[config.mk]
export PLATFORM = asap7
export DESIGN_NAME = lcd_read_unit_flat
export DESIGN_NICKNAME = d
export VERILOG_FILES = /design/src/rtl/lcd_read_unit_if.sv /design/src/rtl/lcd_read_unit.sv /design/src/flat_wrapper.sv
export SDC_FILE = /design/constraint.sdc
export NUM_CORES = 1
export LEC_CHECK = 0
export ABC_AREA = 0
export BUFFER_PORTS_ARGS = -buffer_cell BUFx2_ASAP7_75t_R
export CORE_UTILIZATION = 48
export CORNER = TC
export CTS_CLUSTER_SIZE = 16
export DETAILED_ROUTE_END_ITERATION = 10
export HOLD_SLACK_MARGIN = 6.0
export PLACE_DENSITY_LB_ADDON = 0.05
export RECOVER_POWER = 50
export SLEW_MARGIN = 0
export SYNTH_ARGS = -nofsm -noshare
export SYNTH_HDL_FRONTEND = slang
export SYNTH_SLANG_ARGS = --single-unit
[constraint.sdc]
# times in ps, capacitances in fF
create_clock -name clk -period 240 [get_ports clk]
set_input_delay 36 -clock clk [delete_from_list [all_inputs] [get_ports clk]]
set_output_delay 36 -clock clk [all_outputs]
set_load 2 [all_outputs]
[src/rtl/lcd_read_unit_if.sv]
// Bus bundle between the LCD read unit, its requester and the LCD pads.
// Only the input side of the SF_D tri-state pad enters this unit.
interface lcd_read_unit_if;
    logic       rd_req;
    logic       rd_rs;
    logic [3:0] SF_D;
    logic       rd_busy;
    logic       rd_valid;
    logic [7:0] rd_data;
    logic       LCD_E;
    logic       LCD_RS;
    logic       LCD_RW;

    modport master (
        output rd_req, rd_rs, SF_D,
        input  rd_busy, rd_valid, rd_data,
        input  LCD_E, LCD_RS, LCD_RW
    );

    modport slave (
        input  rd_req, rd_rs, SF_D,
        output rd_busy, rd_valid, rd_data,
        output LCD_E, LCD_RS, LCD_RW
    );
endinterface

[src/rtl/lcd_read_unit.sv]
// HD44780 4-bit read: two enable strobes, high nibble first, byte assembled.
// All pad-facing outputs are registered so LCD_E never glitches.
module lcd_read_unit #(
    parameter int T_SETUP  = 2,
    parameter int T_E_HIGH = 12,
    parameter int T_HOLD   = 1,
    parameter int T_GAP    = 50
) (
    input  logic clk,
    input  logic reset,
    lcd_read_unit_if.slave bus
);
    localparam int M1    = (T_SETUP > T_E_HIGH) ? T_SETUP : T_E_HIGH;
    localparam int M2    = (T_HOLD > T_GAP) ? T_HOLD : T_GAP;
    localparam int T_MAX = (M1 > M2) ? M1 : M2;
    localparam int CW    = $clog2(T_MAX + 1);

    localparam logic [CW-1:0] LD_SETUP = CW'(T_SETUP - 1);
    localparam logic [CW-1:0] LD_EHI   = CW'(T_E_HIGH - 1);
    localparam logic [CW-1:0] LD_HOLD  = CW'(T_HOLD - 1);
    localparam logic [CW-1:0] LD_GAP   = CW'(T_GAP - 1);

    typedef enum logic [3:0] {
        IDLE, SETUP_H, EHI_H, HOLD_H, GAP,
        SETUP_L, EHI_L, HOLD_L, DONE
    } state_t;

    state_t        state_q, state_d;
    logic [CW-1:0] cnt_q, cnt_d;
    logic [3:0]    hi_q, hi_d;
    logic [3:0]    lo_q, lo_d;
    logic          rs_q, rs_d;
    logic [7:0]    data_q, data_d;
    logic          e_q, e_d;
    logic          lrs_q, lrs_d;
    logic          rw_q, rw_d;
    logic          busy_q, busy_d;
    logic          valid_q, valid_d;
    logic          cnt_zero;
    logic          act;

    assign cnt_zero = (cnt_q == '0);

    always_comb begin
        state_d = state_q;
        cnt_d   = cnt_zero ? cnt_q : cnt_q - CW'(1);
        hi_d    = hi_q;
        lo_d    = lo_q;
        rs_d    = rs_q;
        data_d  = data_q;
        unique case (state_q)
            IDLE: begin
                cnt_d = '0;
                if (bus.rd_req) begin
                    state_d = SETUP_H;
                    cnt_d   = LD_SETUP;
                    rs_d    = bus.rd_rs;
                end
            end
            SETUP_H: if (cnt_zero) begin
                state_d = EHI_H;
                cnt_d   = LD_EHI;
            end
            EHI_H: if (cnt_zero) begin
                state_d = HOLD_H;
                cnt_d   = LD_HOLD;
                hi_d    = bus.SF_D;
            end
            HOLD_H: if (cnt_zero) begin
                state_d = GAP;
                cnt_d   = LD_GAP;
            end
            GAP: if (cnt_zero) begin
                state_d = SETUP_L;
                cnt_d   = LD_SETUP;
            end
            SETUP_L: if (cnt_zero) begin
                state_d = EHI_L;
                cnt_d   = LD_EHI;
            end
            EHI_L: if (cnt_zero) begin
                state_d = HOLD_L;
                cnt_d   = LD_HOLD;
                lo_d    = bus.SF_D;
            end
            HOLD_L: if (cnt_zero) begin
                state_d = DONE;
                cnt_d   = '0;
                data_d  = {hi_q, lo_q};
            end
            DONE: begin
                state_d = IDLE;
                cnt_d   = '0;
            end
            default: begin
                state_d = IDLE;
                cnt_d   = '0;
            end
        endcase
    end

    // Outputs follow the next state so they change on the same edge.
    always_comb begin
        act     = (state_d != IDLE) && (state_d != DONE);
        e_d     = (state_d == EHI_H) || (state_d == EHI_L);
        rw_d    = act;
        lrs_d   = act && rs_d;
        busy_d  = (state_d != IDLE);
        valid_d = (state_d == DONE);
    end

    always_ff @(posedge clk or posedge reset) begin
        if (reset) begin
            state_q <= IDLE;
            cnt_q   <= '0;
            hi_q    <= '0;
            lo_q    <= '0;
            rs_q    <= 1'b0;
            data_q  <= '0;
            e_q     <= 1'b0;
            lrs_q   <= 1'b0;
            rw_q    <= 1'b0;
            busy_q  <= 1'b0;
            valid_q <= 1'b0;
        end else begin
            state_q <= state_d;
            cnt_q   <= cnt_d;
            hi_q    <= hi_d;
            lo_q    <= lo_d;
            rs_q    <= rs_d;
            data_q  <= data_d;
            e_q     <= e_d;
            lrs_q   <= lrs_d;
            rw_q    <= rw_d;
            busy_q  <= busy_d;
            valid_q <= valid_d;
        end
    end

    assign bus.LCD_E    = e_q;
    assign bus.LCD_RS   = lrs_q;
    assign bus.LCD_RW   = rw_q;
    assign bus.rd_busy  = busy_q;
    assign bus.rd_valid = valid_q;
    assign bus.rd_data  = data_q;
endmodule

[src/flat_wrapper.sv]
// flat-port wrapper written by rule: the top's interface ports become plain ports
module lcd_read_unit_flat 
#(
    parameter int T_SETUP  = 2,
    parameter int T_E_HIGH = 12,
    parameter int T_HOLD   = 1,
    parameter int T_GAP    = 50
)
  (clk, reset, bus_rd_req, bus_rd_rs, bus_SF_D, bus_rd_busy, bus_rd_valid, bus_rd_data, bus_LCD_E, bus_LCD_RS, bus_LCD_RW);
  lcd_read_unit_if bus_i ();
  input  logic clk;
  input  logic reset;
  input wire logic [$bits(bus_i.rd_req)-1:0] bus_rd_req;
  input wire logic [$bits(bus_i.rd_rs)-1:0] bus_rd_rs;
  input wire logic [$bits(bus_i.SF_D)-1:0] bus_SF_D;
  output wire logic [$bits(bus_i.rd_busy)-1:0] bus_rd_busy;
  output wire logic [$bits(bus_i.rd_valid)-1:0] bus_rd_valid;
  output wire logic [$bits(bus_i.rd_data)-1:0] bus_rd_data;
  output wire logic [$bits(bus_i.LCD_E)-1:0] bus_LCD_E;
  output wire logic [$bits(bus_i.LCD_RS)-1:0] bus_LCD_RS;
  output wire logic [$bits(bus_i.LCD_RW)-1:0] bus_LCD_RW;
  assign bus_i.rd_req = bus_rd_req;
  assign bus_i.rd_rs = bus_rd_rs;
  assign bus_i.SF_D = bus_SF_D;
  assign bus_rd_busy = bus_i.rd_busy;
  assign bus_rd_valid = bus_i.rd_valid;
  assign bus_rd_data = bus_i.rd_data;
  assign bus_LCD_E = bus_i.LCD_E;
  assign bus_LCD_RS = bus_i.LCD_RS;
  assign bus_LCD_RW = bus_i.LCD_RW;
  lcd_read_unit #(.T_SETUP(T_SETUP), .T_E_HIGH(T_E_HIGH), .T_HOLD(T_HOLD), .T_GAP(T_GAP)) u_core (.clk(clk), .reset(reset), .bus(bus_i));
endmodule
Word level (Yosys, flattened, before mapping)
Cells that the tools add are included.
{"block": "classes", "add_sub_neg": 1, "n_eq_ne": 11, "mux": 17, "n_reduce_logical": 11}
{"cell": "4-bit two-way mux", "count": 8}
{"cell": "4-bit one-hot mux with 8 select lines", "count": 1}
{"cell": "6-bit one-hot mux with 5 select lines", "count": 1}
{"cell": "6-bit two-way mux", "count": 4}
{"cell": "4-bit by 3-bit == test with 1-bit output, second input constant", "count": 5}
{"cell": "4-bit by 2-bit == test with 1-bit output, second input constant", "count": 3}
{"cell": "6-bit logical NOT", "count": 1}
{"cell": "2-bit AND reduction", "count": 3}
{"cell": "6-bit by 1-bit subtractor with 6-bit output, second input constant", "count": 1}
{"cell": "4-bit by 1-bit == test with 1-bit output, second input constant", "count": 1}
{"cell": "4-bit == test, second input constant", "count": 1}
{"cell": "4-bit logical NOT", "count": 1}
{"cell": "4-bit inequality test, second input constant", "count": 1}
{"cell": "4-bit nonzero test", "count": 1}
{"cell": "1-bit two-way mux", "count": 3}
{"cell": "3-bit OR reduction", "count": 1}
{"cell": "1-bit logical AND", "count": 2}
{"cell": "2-bit OR reduction", "count": 1}
{"cell": "1-bit logical OR", "count": 1}
{"block": "totals", "regBits": 32, "elab_cells": 51}

Logic depth before layout (Yosys ltp)
Gate-level depths: netlist (run 1).
{"block": "depth", "ltp_word": 6, "depth_mapped": 6}

Worst setup path after synthesis (run 1)
OpenSTA, ideal clock, no wires.
{"block": "synth_path", "path_kind": "register to register", "start": "register u_core.cnt_q[0]", "end": "register u_core.data_q[0] (netlist: u_core.bus.rd_data[0])", "setup_ps": 25.2, "arrival_ps": 196.5, "slack_ps": 18.3, "path_stages_with_launch": 6, "synth_period_minus_slack_ps": 221.7, "path_cell_list": "DFFASRHQNx1 NAND3x1 OR3x2 BUFx6f OA21x2 AOI21x1"}
{"block": "synth_between", "elab_chain_len": 2}
{"element": "start, declared", "line": "lcd_read_unit.sv:29", "text": "logic [CW-1:0] cnt_q, cnt_d;"}
{"element": "start signal, assigned", "line": "lcd_read_unit.sv:127", "text": "cnt_q <= cnt_d;"}
{"element": "6-bit logical NOT", "line": "lcd_read_unit.sv:42", "text": "assign cnt_zero = (cnt_q == '0);"}
{"element": "2-bit AND reduction (no source line)"}
{"element": "end signal, assigned", "line": "lcd_read_unit.sv:131", "text": "data_q <= data_d;"}
{"element": "end, declared", "line": "lcd_read_unit.sv:33", "text": "logic [7:0] data_q, data_d;"}
No other way between the ends.
A chain may end at the register's enable or synchronous reset.

Worst setup path in the final report (run 1)
{"block": "layout_path", "start": "register u_core.state_q[0]", "end": "register u_core.cnt_q[3]"}
{"block": "layout_between", "elab_chain_len": 3, "word_cells_on_any_way": 11, "cone_classes": "eq/ne: 7; mux: 1; reduce/logical: 3"}
{"element": "start, declared", "line": "lcd_read_unit.sv:28", "text": "state_t state_q, state_d;"}
{"element": "start signal, assigned", "line": "lcd_read_unit.sv:126", "text": "state_q <= state_d;"}
{"element": "4-bit by 2-bit == test with 1-bit output, or another cell as far along", "line": "lcd_read_unit.sv:51", "text": "unique case (state_q)"}
{"element": "3-bit OR reduction (no source line) / 2-bit OR reduction (equally long branches)"}
{"element": "6-bit one-hot mux with 5 select lines *", "line": "lcd_read_unit.sv:51"}
{"element": "via u_core.cnt_d[3]", "line": "lcd_read_unit.sv:29"}
Mark *: on every way through the listed nets, which the timed path passes. The rest lies on a longest branch.

==> metrics.cfg, run 1 <==
[timing]
grt_setup_unrepaired = no
hold_viol = 0
finClkSkew_ps = 4.73
max_slew_margin = 0.575
tns_ps = 0
timing.final.crit_share = 0.968
fin_ws_ps = 7.66
worst_pin_slew_ps = 136
period_minus_slack_ps = 232
slew_violations = 0
setup_viol = 0
clock.fmax_mhz = 4300

[floorplanning]
std_cell_rows = 25
chipHeight_um = 8.95
ioPinCount = 21
core_area_sq_um = 46.7
dieArea_sq_um = 80.0
initial_utilization = 0.497
die_width_um = 8.95

[worst_hold_path]
worst_hold_path_type = input pin to flip-flop

[final_layout]
fillers = 258
antenna_cells = 0
final_net_count = 222
multi_input_area_sq_um = 9.49
drive_gt1_frac = 0.416
areaGrowthSynthToFinish_pct = 23.9
layout_common_cells = 31 x BUFx2, 31 x DFFASRHQNx1, 31 x TIEHIx1, 22 x OA21x2, 20 x INVx1
seqCellArea_sq_um = 11.8
final_core_util = 0.615

[cts]
clock_sinks = 31
clk_pin_slew_ps = 26
cts_tree = built
clock_path_buffers = 2
htree_levels = 2
clockRootBuffer = BUFx2
cts_made_buffers = 5
clkLatencyLatePin_ps = 50

[power]
comb_power_share = 0.513
switchingPower_uw = 314
clockPowerShare = 0.118
vdd.ir_drop.worst_uv = 5470
leakage_uw = 0.0184
intPower_uw = 539
cellPowerDensity_mw_per_mm2 = 29700
swShare = 0.368
p_seq_frac = 0.368

[setup_path]
crit_top_cell = AND2x2
critPathRequiredTime_ps = 272
end_kind = flip-flop
crit_type = flip-flop to flip-flop
critPathMaxStageDelay_ps = 83
cp-start-kind = flip-flop
crit_chain = BUFx3, NAND3x1, AND2x2, AND2x2, AO32x1
path_max_fanout = 5
slowest_stage = DFFASRHQNx1
cp_data_arrival_time_ps = 265

[drt]
drc = 0
ant_nets = 0
firstDrtPassIters = 2
drtIter0Drc = 40
wl_per_cell_um = 1.52
via_per_inst = 5.74
dr_total_vias = 1516
wl_m3_um = 194
drt-total-wl_um = 400
wl_m4_um = 31
wl_m2_um = 160

[global_route]
gr-total-overflow = 0
grt_max_degree = 32
grt_pass1_wl_um = 653
gr-usage-all-layers = 0.0661
first_global_vias = 1432

[yosys]
synth.distinct_cells = 31
async_reset_ff_frac = 1.00
syn_avg_cell_area_sq_um = 0.157
synth_area_sq_um = 23.2
synth_cells = 148
synth_seq_cells = 31
synth_ff_type = DFFASRHQNx1
ys_seq_area_frac = 0.507
yosys_warnings = 1

[job]
maxCapViolCount = 0

[placed_design]
post-place-ws_ps = 3.48
hpwl_um = 295
portBuffers = 20
place_congestion = 0.494

[run_status]
status = completed

-- metrics by stage --
step / instance area, sq um / std cells / power [uW] / hold WS [ps]
global route: 28.7 / 264 / 884 / 8.32
CTS: 28.5 / 263 / 849 / 9.42
detailed placement: 27.4 / 251 / 748 / 58.5
floorplan: 24.5 / 178 / 680 / 46.7
global placement: 27.4 / 251 / 741 / 57.7
finish: 28.7 / 264 / 853 / 10.8
-- critical path, delay by kind of cell (launching register included) --
family	cells	cell delay [ps]
AOI/OAI and AO/OA	1	27
buffers and inverters	1	34
DFF	1	83
and+or+nand+nor	3	72
-- cell type report --
| cell class | count | share of cell area |
|---|---|---|
| Inverter | 22 | 0.0345 |
| Clock buffer | 7 | 0.0259 |
| Tie cell | 31 | 0.0472 |
| Sequential cell | 31 | 0.409 |
| Timing Repair Buffer | 37 | 0.102 |
| Tap cell | 50 | 0.0508 |
| Multi-Input combinational cell | 86 | 0.331 |
-- cell families after synthesis --
family                 Yosys count  synth area share
other                            1           0.00189
AND/OR/NAND/NOR                 44             0.207
buffers and inverters           30            0.0843
AO/OA/AOI/OAI                   39             0.179
XOR/XNOR                         3            0.0208
flip-flops                      31             0.507
-- synth_stat cells (all sizes together) (2+ instances only) --
cell type | instances | area (sq um)
AND3 | 8 | 0.831
AO32 | 2 | 0.233
OR3 | 7 | 0.627
XNOR2 | 3 | 0.481
OA211 | 2 | 0.233
OA21 | 22 | 2.25
INV | 22 | 0.977
BUF | 8 | 0.977
OR4 | 2 | 0.219
AO21 | 3 | 0.262
AND2 | 7 | 0.671
NAND3 | 3 | 0.612
NOR2 | 4 | 0.408
NAND2 | 8 | 0.700
AND5 | 2 | 0.408
DFFASRHQN | 31 | 11.8
AOI21 | 10 | 1.17
AND4 | 2 | 0.204
-- state kept, by name, indices dropped and copies added, names as in the netlist --
signal	cells
u_core.bus.LCD_E	1
u_core.bus.LCD_RS	1
u_core.bus.LCD_RW	1
u_core.bus.rd_busy	1
u_core.bus.rd_data	8
u_core.cnt_q	6
u_core.hi_q	4
u_core.lo_q	4
u_core.rs_q	1
u_core.state_q	4
-- power by group through the flow --
stage	sequential (uW)	clock, uW	combinational [uW]
floorplan	316	0	364
global placement	317	0	424
detailed placement	319	0	428
CTS	314	103	431
global route	319	108	457
finish	314	101	438
-- timing repair --
action                                  CTS  global route
endpoints found under the setup margin    0            11
hold endpoints to repair                  5             0
setup buffers                             0             1
hold buffers                              5             0
gates resized for setup                   0             3
-- layer usage --
| metal | vias up | global-route usage | part of all wire |
|---|---|---|---|
| M1 | 591 | - | - |
| M2 | 852 | 0.145 | 0.40 |
| M3 | 59 | 0.129 | 0.49 |
| M4 | 14 | 0.0278 | 0.078 |
| M5 | 0 | 0.0220 | 0.033 |
| M6 | 0 | 0 | 0 |
| M7 | - | 0 | 0 |
-- final timing paths --
kind	depth (start not counted)	slack, ps	to	startpoint
max	5	8	u_core.cnt_q[3]$_DFF_PP0_	u_core.state_q[0]$_DFF_PP0_
min	2	11	u_core.bus.rd_busy$_DFF_PP0_	bus_rd_req
max reg2reg	5	8	u_core.cnt_q[3]$_DFF_PP0_	u_core.state_q[0]$_DFF_PP0_
min reg2reg	1	56	u_core.bus.rd_data[1]$_DFFE_PP0P_	u_core.lo_q[1]$_DFFE_PP0P_
max in group asynchronous	3	179	u_core.cnt_q[2]$_DFF_PP0_	reset
min in group asynchronous	3	31	u_core.bus.rd_data[2]$_DFFE_PP0P_	reset
Note: power is estimated with default switching activity, not from simulation.
==> run 2, diff against run 1 <==
==> constraint.sdc (replaced) <==
# times in ps, capacitances in fF
create_clock -name clk -period 250 [get_ports clk]
set_input_delay 37.5 -clock clk [delete_from_list [all_inputs] [get_ports clk]]
set_output_delay 37.5 -clock clk [all_outputs]
set_load 2 [all_outputs]
==> run 2 against run 1 <==
Compared with the run above: combinational power down 7.3%; maximum frequency down 4.4%; sequential share of layout area down 0.37 points; critical path type unchanged; via count up 3.9%; non-clock buffer count up 2; worst hold slack better by 12 ps.
==> metrics.cfg, run 2 (synthesized netlist as in run 1, its figures left out) <==
[run_status]
status = completed

[power]
leakage_uw = 0.0187
cellPowerDensity_mw_per_mm2 = 28900
vdd.ir_drop.worst_uv = 5190

[timing]
hold_ws_ps = 22.8
timing.final.crit_share = 0.973
worst_pin_slew_ps = 140
tns_ps = 0
max_slew_margin = 0.562
clock.fmax_mhz = 4110
period_minus_slack_ps = 243
slew_violations = 0
finClkSkew_ps = 4.57
hold_viol = 0
setup_viol = 0
grt_setup_unrepaired = no

[setup_path]
cp_data_arrival_time_ps = 277
cp-start-kind = flip-flop
crit_chain = NAND3x1, AND2x2, AND2x2, AO32x1
crit_type = flip-flop to flip-flop
slowest_stage = DFFASRHQNx1
path_max_fanout = 10
end_kind = flip-flop
critPathRequiredTime_ps = 284
critPathMaxStageDelay_ps = 96
crit_top_cell = AND2x2

[final_layout]
mostFrequentLayoutCell = BUFx2
fillers = 267
layout_common_cells = 32 x BUFx2, 31 x DFFASRHQNx1, 31 x TIEHIx1, 22 x OA21x2, 20 x INVx1
final_core_util = 0.621
antenna_cells = 0
drive_gt1_frac = 0.415
final_net_count = 224
largest_register_ff_count = 8
areaGrowthSynthToFinish_pct = 25.0

[floorplanning]
chipHeight_um = 8.95
core_area_sq_um = 46.7
ioPinCount = 21
dieArea_sq_um = 80.0
initial_utilization = 0.497
std_cell_rows = 25
die_width_um = 8.95

[drt]
via_per_inst = 5.90
wl_per_cell_um = 1.51
drt-total-wl_um = 402
drc = 0
dr_total_vias = 1575
ant_nets = 0
firstDrtPassIters = 2
drtIter0Drc = 19

[job]
maxCapViolCount = 0

[cts]
clock_sinks = 31
clk_pin_slew_ps = 31
clkLatencyLatePin_ps = 51
clock_path_buffers = 2
cts_tree = built
cts_made_buffers = 5
htree_levels = 2
clockRootBuffer = BUFx2

[placed_design]
place_congestion = 0.496
hpwl_um = 292
portBuffers = 20

[global_route]
grt_pass1_wl_um = 654
gr-total-overflow = 0
grt_max_degree = 32
first_global_vias = 1427
gr-usage-all-layers = 0.0660

[worst_hold_path]
worst_hold_path_type = input pin to flip-flop

==> run 2: what timing repair did <==
action / 4_1_cts / 5_1_grt
setup endpoints to repair: 3 / 5
setup buffers: 1 / 3
hold buffers: 4 / 2
endpoints found under the hold margin: 4 / 2
gates resized for setup: 0 / 1
==> run 2: worst max-delay path: cells and delay by family (launching register included) <==
kind	cells	cell delay (ps)
AOI/OAI and AO/OA	1	27
and+or+nand+nor	3	102
DFF	1	96
==> run 2: metal layers <==
layer	global-route usage	wire, um	vias up
M7	0	0	-
M6	0	0	0
M5	0.0269	12	0
M4	0.0241	33	16
M3	0.121	196	74
M2	0.153	159	889
M1	-	-	596
==> run 2: per-stage QoR <==
stage | worst slack, ps | area (sq um) | std cells | total power [uW]
global placement | 10.5 | 27.2 | 249 | 702
global route | 0.299 | 29.0 | 267 | 869
floorplan | 28.3 | 24.5 | 178 | 653
detailed placement | 9.56 | 27.2 | 249 | 707
CTS | 3.59 | 28.6 | 262 | 831
finish | 6.84 | 29.0 | 267 | 839
==> run 2: path summary, 6_finish.rpt <==
| kind | start | to | slack (ps) | depth (start not counted) |
|---|---|---|---|---|
| max | u_core.state_q[1]$_DFF_PP0_ | u_core.cnt_q[1]$_DFF_PP0_ | 7 | 4 |
| min in group asynchronous | reset | u_core.bus.rd_data[1]$_DFFE_PP0P_ | 28 | 3 |
| max in group asynchronous | reset | u_core.bus.rd_data[4]$_DFFE_PP0P_ | 187 | 3 |
| min | bus_rd_rs | u_core.rs_q$_DFF_PP0_ | 23 | 3 |
| max reg2reg | u_core.state_q[1]$_DFF_PP0_ | u_core.cnt_q[1]$_DFF_PP0_ | 7 | 4 |
| min reg2reg | u_core.lo_q[1]$_DFFE_PP0P_ | u_core.bus.rd_data[1]$_DFFE_PP0P_ | 51 | 1 |
==> run 2: layout make-up <==
type,instances,area [sq um],area share
sequential,31,11.8,0.406
multi-input combinational,86,9.42,0.325
timing repair buffer,39,3.02,0.104
tap,50,1.46,0.0503
tie,31,1.36,0.0468
inverter,22,0.991,0.0342
clock buffer,8,0.977,0.0337
==> run 2: power breakdown <==
part	internal, uW	total, uW	leakage, uW	switching, uW
logic	224	406	0.0122	182
registers	243	311	0.00532	68.3
clock network	70.3	122	0.00126	51.5
total	537	839	0.0187	302
==> run 3, diff against run 2 <==
--- a/config.mk
+++ b/config.mk
@@ -9,12 +9,13 @@
 export BUFFER_PORTS_ARGS = -buffer_cell BUFx2_ASAP7_75t_R
 export CORE_UTILIZATION = 48
 export CORNER = TC
+export CTS_CLUSTER_DIAMETER = 10
 export CTS_CLUSTER_SIZE = 16
 export DETAILED_ROUTE_END_ITERATION = 10
+export GPL_TIMING_DRIVEN = 0
 export HOLD_SLACK_MARGIN = 6.0
 export PLACE_DENSITY_LB_ADDON = 0.05
 export RECOVER_POWER = 50
-export SLEW_MARGIN = 0
 export SYNTH_ARGS = -nofsm -noshare
 export SYNTH_HDL_FRONTEND = slang
 export SYNTH_SLANG_ARGS = --single-unit
==> run 3 against run 2 <==
Compared with the run above: worst hold slack gained 0.32 ps; wire length shrank 6.2%; maximum frequency grew 0.35%; first-iteration DRC count fell by 21%; highest routed layer unchanged; critical path type unchanged.
==> metrics.cfg, run 3 (synthesized netlist as in run 1, its figures left out) <==
[floorplanning]
core_area_sq_um = 46.7
dieArea_sq_um = 80.0
ioPinCount = 21
std_cell_rows = 25
initial_utilization = 0.497
die_width_um = 8.95
chipHeight_um = 8.95

[final_layout]
mostFrequentLayoutCell = BUFx2
layout_common_cells = 32 x BUFx2, 31 x DFFASRHQNx1, 31 x TIEHIx1, 22 x OA21x2, 21 x INVx1
final_net_count = 219
drive_gt1_frac = 0.396
antenna_cells = 0
largest_register_ff_count = 8
fillers = 264
seqCellArea_sq_um = 11.8
multi_input_area_sq_um = 9.42
areaGrowthSynthToFinish_pct = 23.7
fin_cells = 262
stdcell_area_sq_um = 28.6

[drt]
via_per_inst = 5.74
drtIter0Drc = 15
dr_total_vias = 1505
drc = 0
wl_per_cell_um = 1.44
firstDrtPassIters = 2
drt-total-wl_um = 377
ant_nets = 0

[timing]
setup_viol = 0
hold_ws_ps = 23.1
timing.final.crit_share = 0.969
worst_pin_slew_ps = 259
grt_setup_unrepaired = no
slew_violations = 0
clock.fmax_mhz = 4130
finClkSkew_ps = 4.10
tns_ps = 0
period_minus_slack_ps = 242
hold_viol = 0
max_slew_margin = 0.191

[setup_path]
path_max_fanout = 8
critPathRequiredTime_ps = 283
crit_type = flip-flop to flip-flop
cp-start-kind = flip-flop
cp_data_arrival_time_ps = 275
end_kind = flip-flop

[cts]
htree_levels = 2
clk_pin_slew_ps = 31
cts_made_buffers = 5
postCtsSetupRepairBufs = 0
clock_path_buffers = 2
cts_resized = 0
clock_sinks = 31
cts_tree = built
clockRootBuffer = BUFx2
clkLatencyLatePin_ps = 50

[power]
comb_power_share = 0.502
swShare = 0.367
cellPowerDensity_mw_per_mm2 = 28500
intPower_uw = 517
clockPowerShare = 0.125
vdd.ir_drop.worst_uv = 4940
power_uw = 817
switchingPower_uw = 300
p_seq_frac = 0.373
leakage_uw = 0.0187

[global_route]
grt_pass1_wl_um = 643
first_global_vias = 1408
grt_max_degree = 32
gr-total-overflow = 0
gr-usage-all-layers = 0.0642

[placed_design]
place_congestion = 0.510
dpl_cell_area_sq_um = 27.4
place_inst = 248
portBuffers = 20
hpwl_um = 283

[run_status]
status = completed

[worst_hold_path]
worst_hold_path_type = input pin to flip-flop

[job]
maxCapViolCount = 0

[run 3: cell types whose count changed in the layout (fill, tap and decap cells not counted), sizes merged]
cell,delta
BUF,-6
INV,+1
[run 3: final timing paths]
path	start	to	slack [ps]	cells after the start
setup / recovery	u_core.cnt_q[0]$_DFF_PP0_	u_core.cnt_q[3]$_DFF_PP0_	8	4
hold / removal	bus_SF_D[3]	u_core.hi_q[3]$_DFFE_PP0P_	23	3
setup reg to reg	u_core.cnt_q[0]$_DFF_PP0_	u_core.cnt_q[3]$_DFF_PP0_	8	4
hold reg to reg	u_core.lo_q[1]$_DFFE_PP0P_	u_core.bus.rd_data[1]$_DFFE_PP0P_	56	1
max in group asynchronous	reset	u_core.cnt_q[2]$_DFF_PP0_	158	2
min in group asynchronous	reset	u_core.bus.rd_data[2]$_DFFE_PP0P_	50	2
[run 3: critical path: stages (launching register included)]
cell,delay [ps]
DFFASRHQNx1,89
AND3x4,43
NAND2x1,34
AND2x2,31
AO32x1,27
[run 3: layout make-up]
cell class | count | share of cell area
buffer | 8 | 0.0341
clock buffer | 7 | 0.0260
clock inverter | 1 | 0.00254
inverter | 22 | 0.0341
multi-input combinational | 86 | 0.329
sequential | 31 | 0.410
tap | 50 | 0.0509
tie | 31 | 0.0473
timing repair buffer | 26 | 0.0662
[run 3: layer usage]
metal	global-route usage	share of wire	wire length (um)	up-vias
M1	-	-	-	586
M2	0.145	0.40	149	837
M3	0.120	0.48	181	67
M4	0.0283	0.090	34	15
M5	0.0236	0.032	12	0
M6	0	0	0	0
M7	0	0	0	-
[run 3: timing repair]
item,in CTS,in global routing
setup endpoints to repair,0,0
hold buffers,5,1
endpoints found under the hold margin,5,1
[run 3: through the flow]
step / utilization / setup WS [ps]
after floorplan: - / 28.3
after global placement: 0.587 / 13.0
after detailed placement: 0.587 / 9.28
after CTS: 0.613 / 6.50
after global routing: 0.614 / 0.611
final: 0.614 / 7.69
[run 3: power by group through the flow]
stage / Clock, uW / Sequential, uW / Combinational [uW]
after global placement: 0 / 308 / 404
final: 102 / 305 / 410
after CTS: 104 / 306 / 411
after detailed placement: 0 / 310 / 409
after global routing: 109 / 310 / 430
after floorplan: 0 / 303 / 350
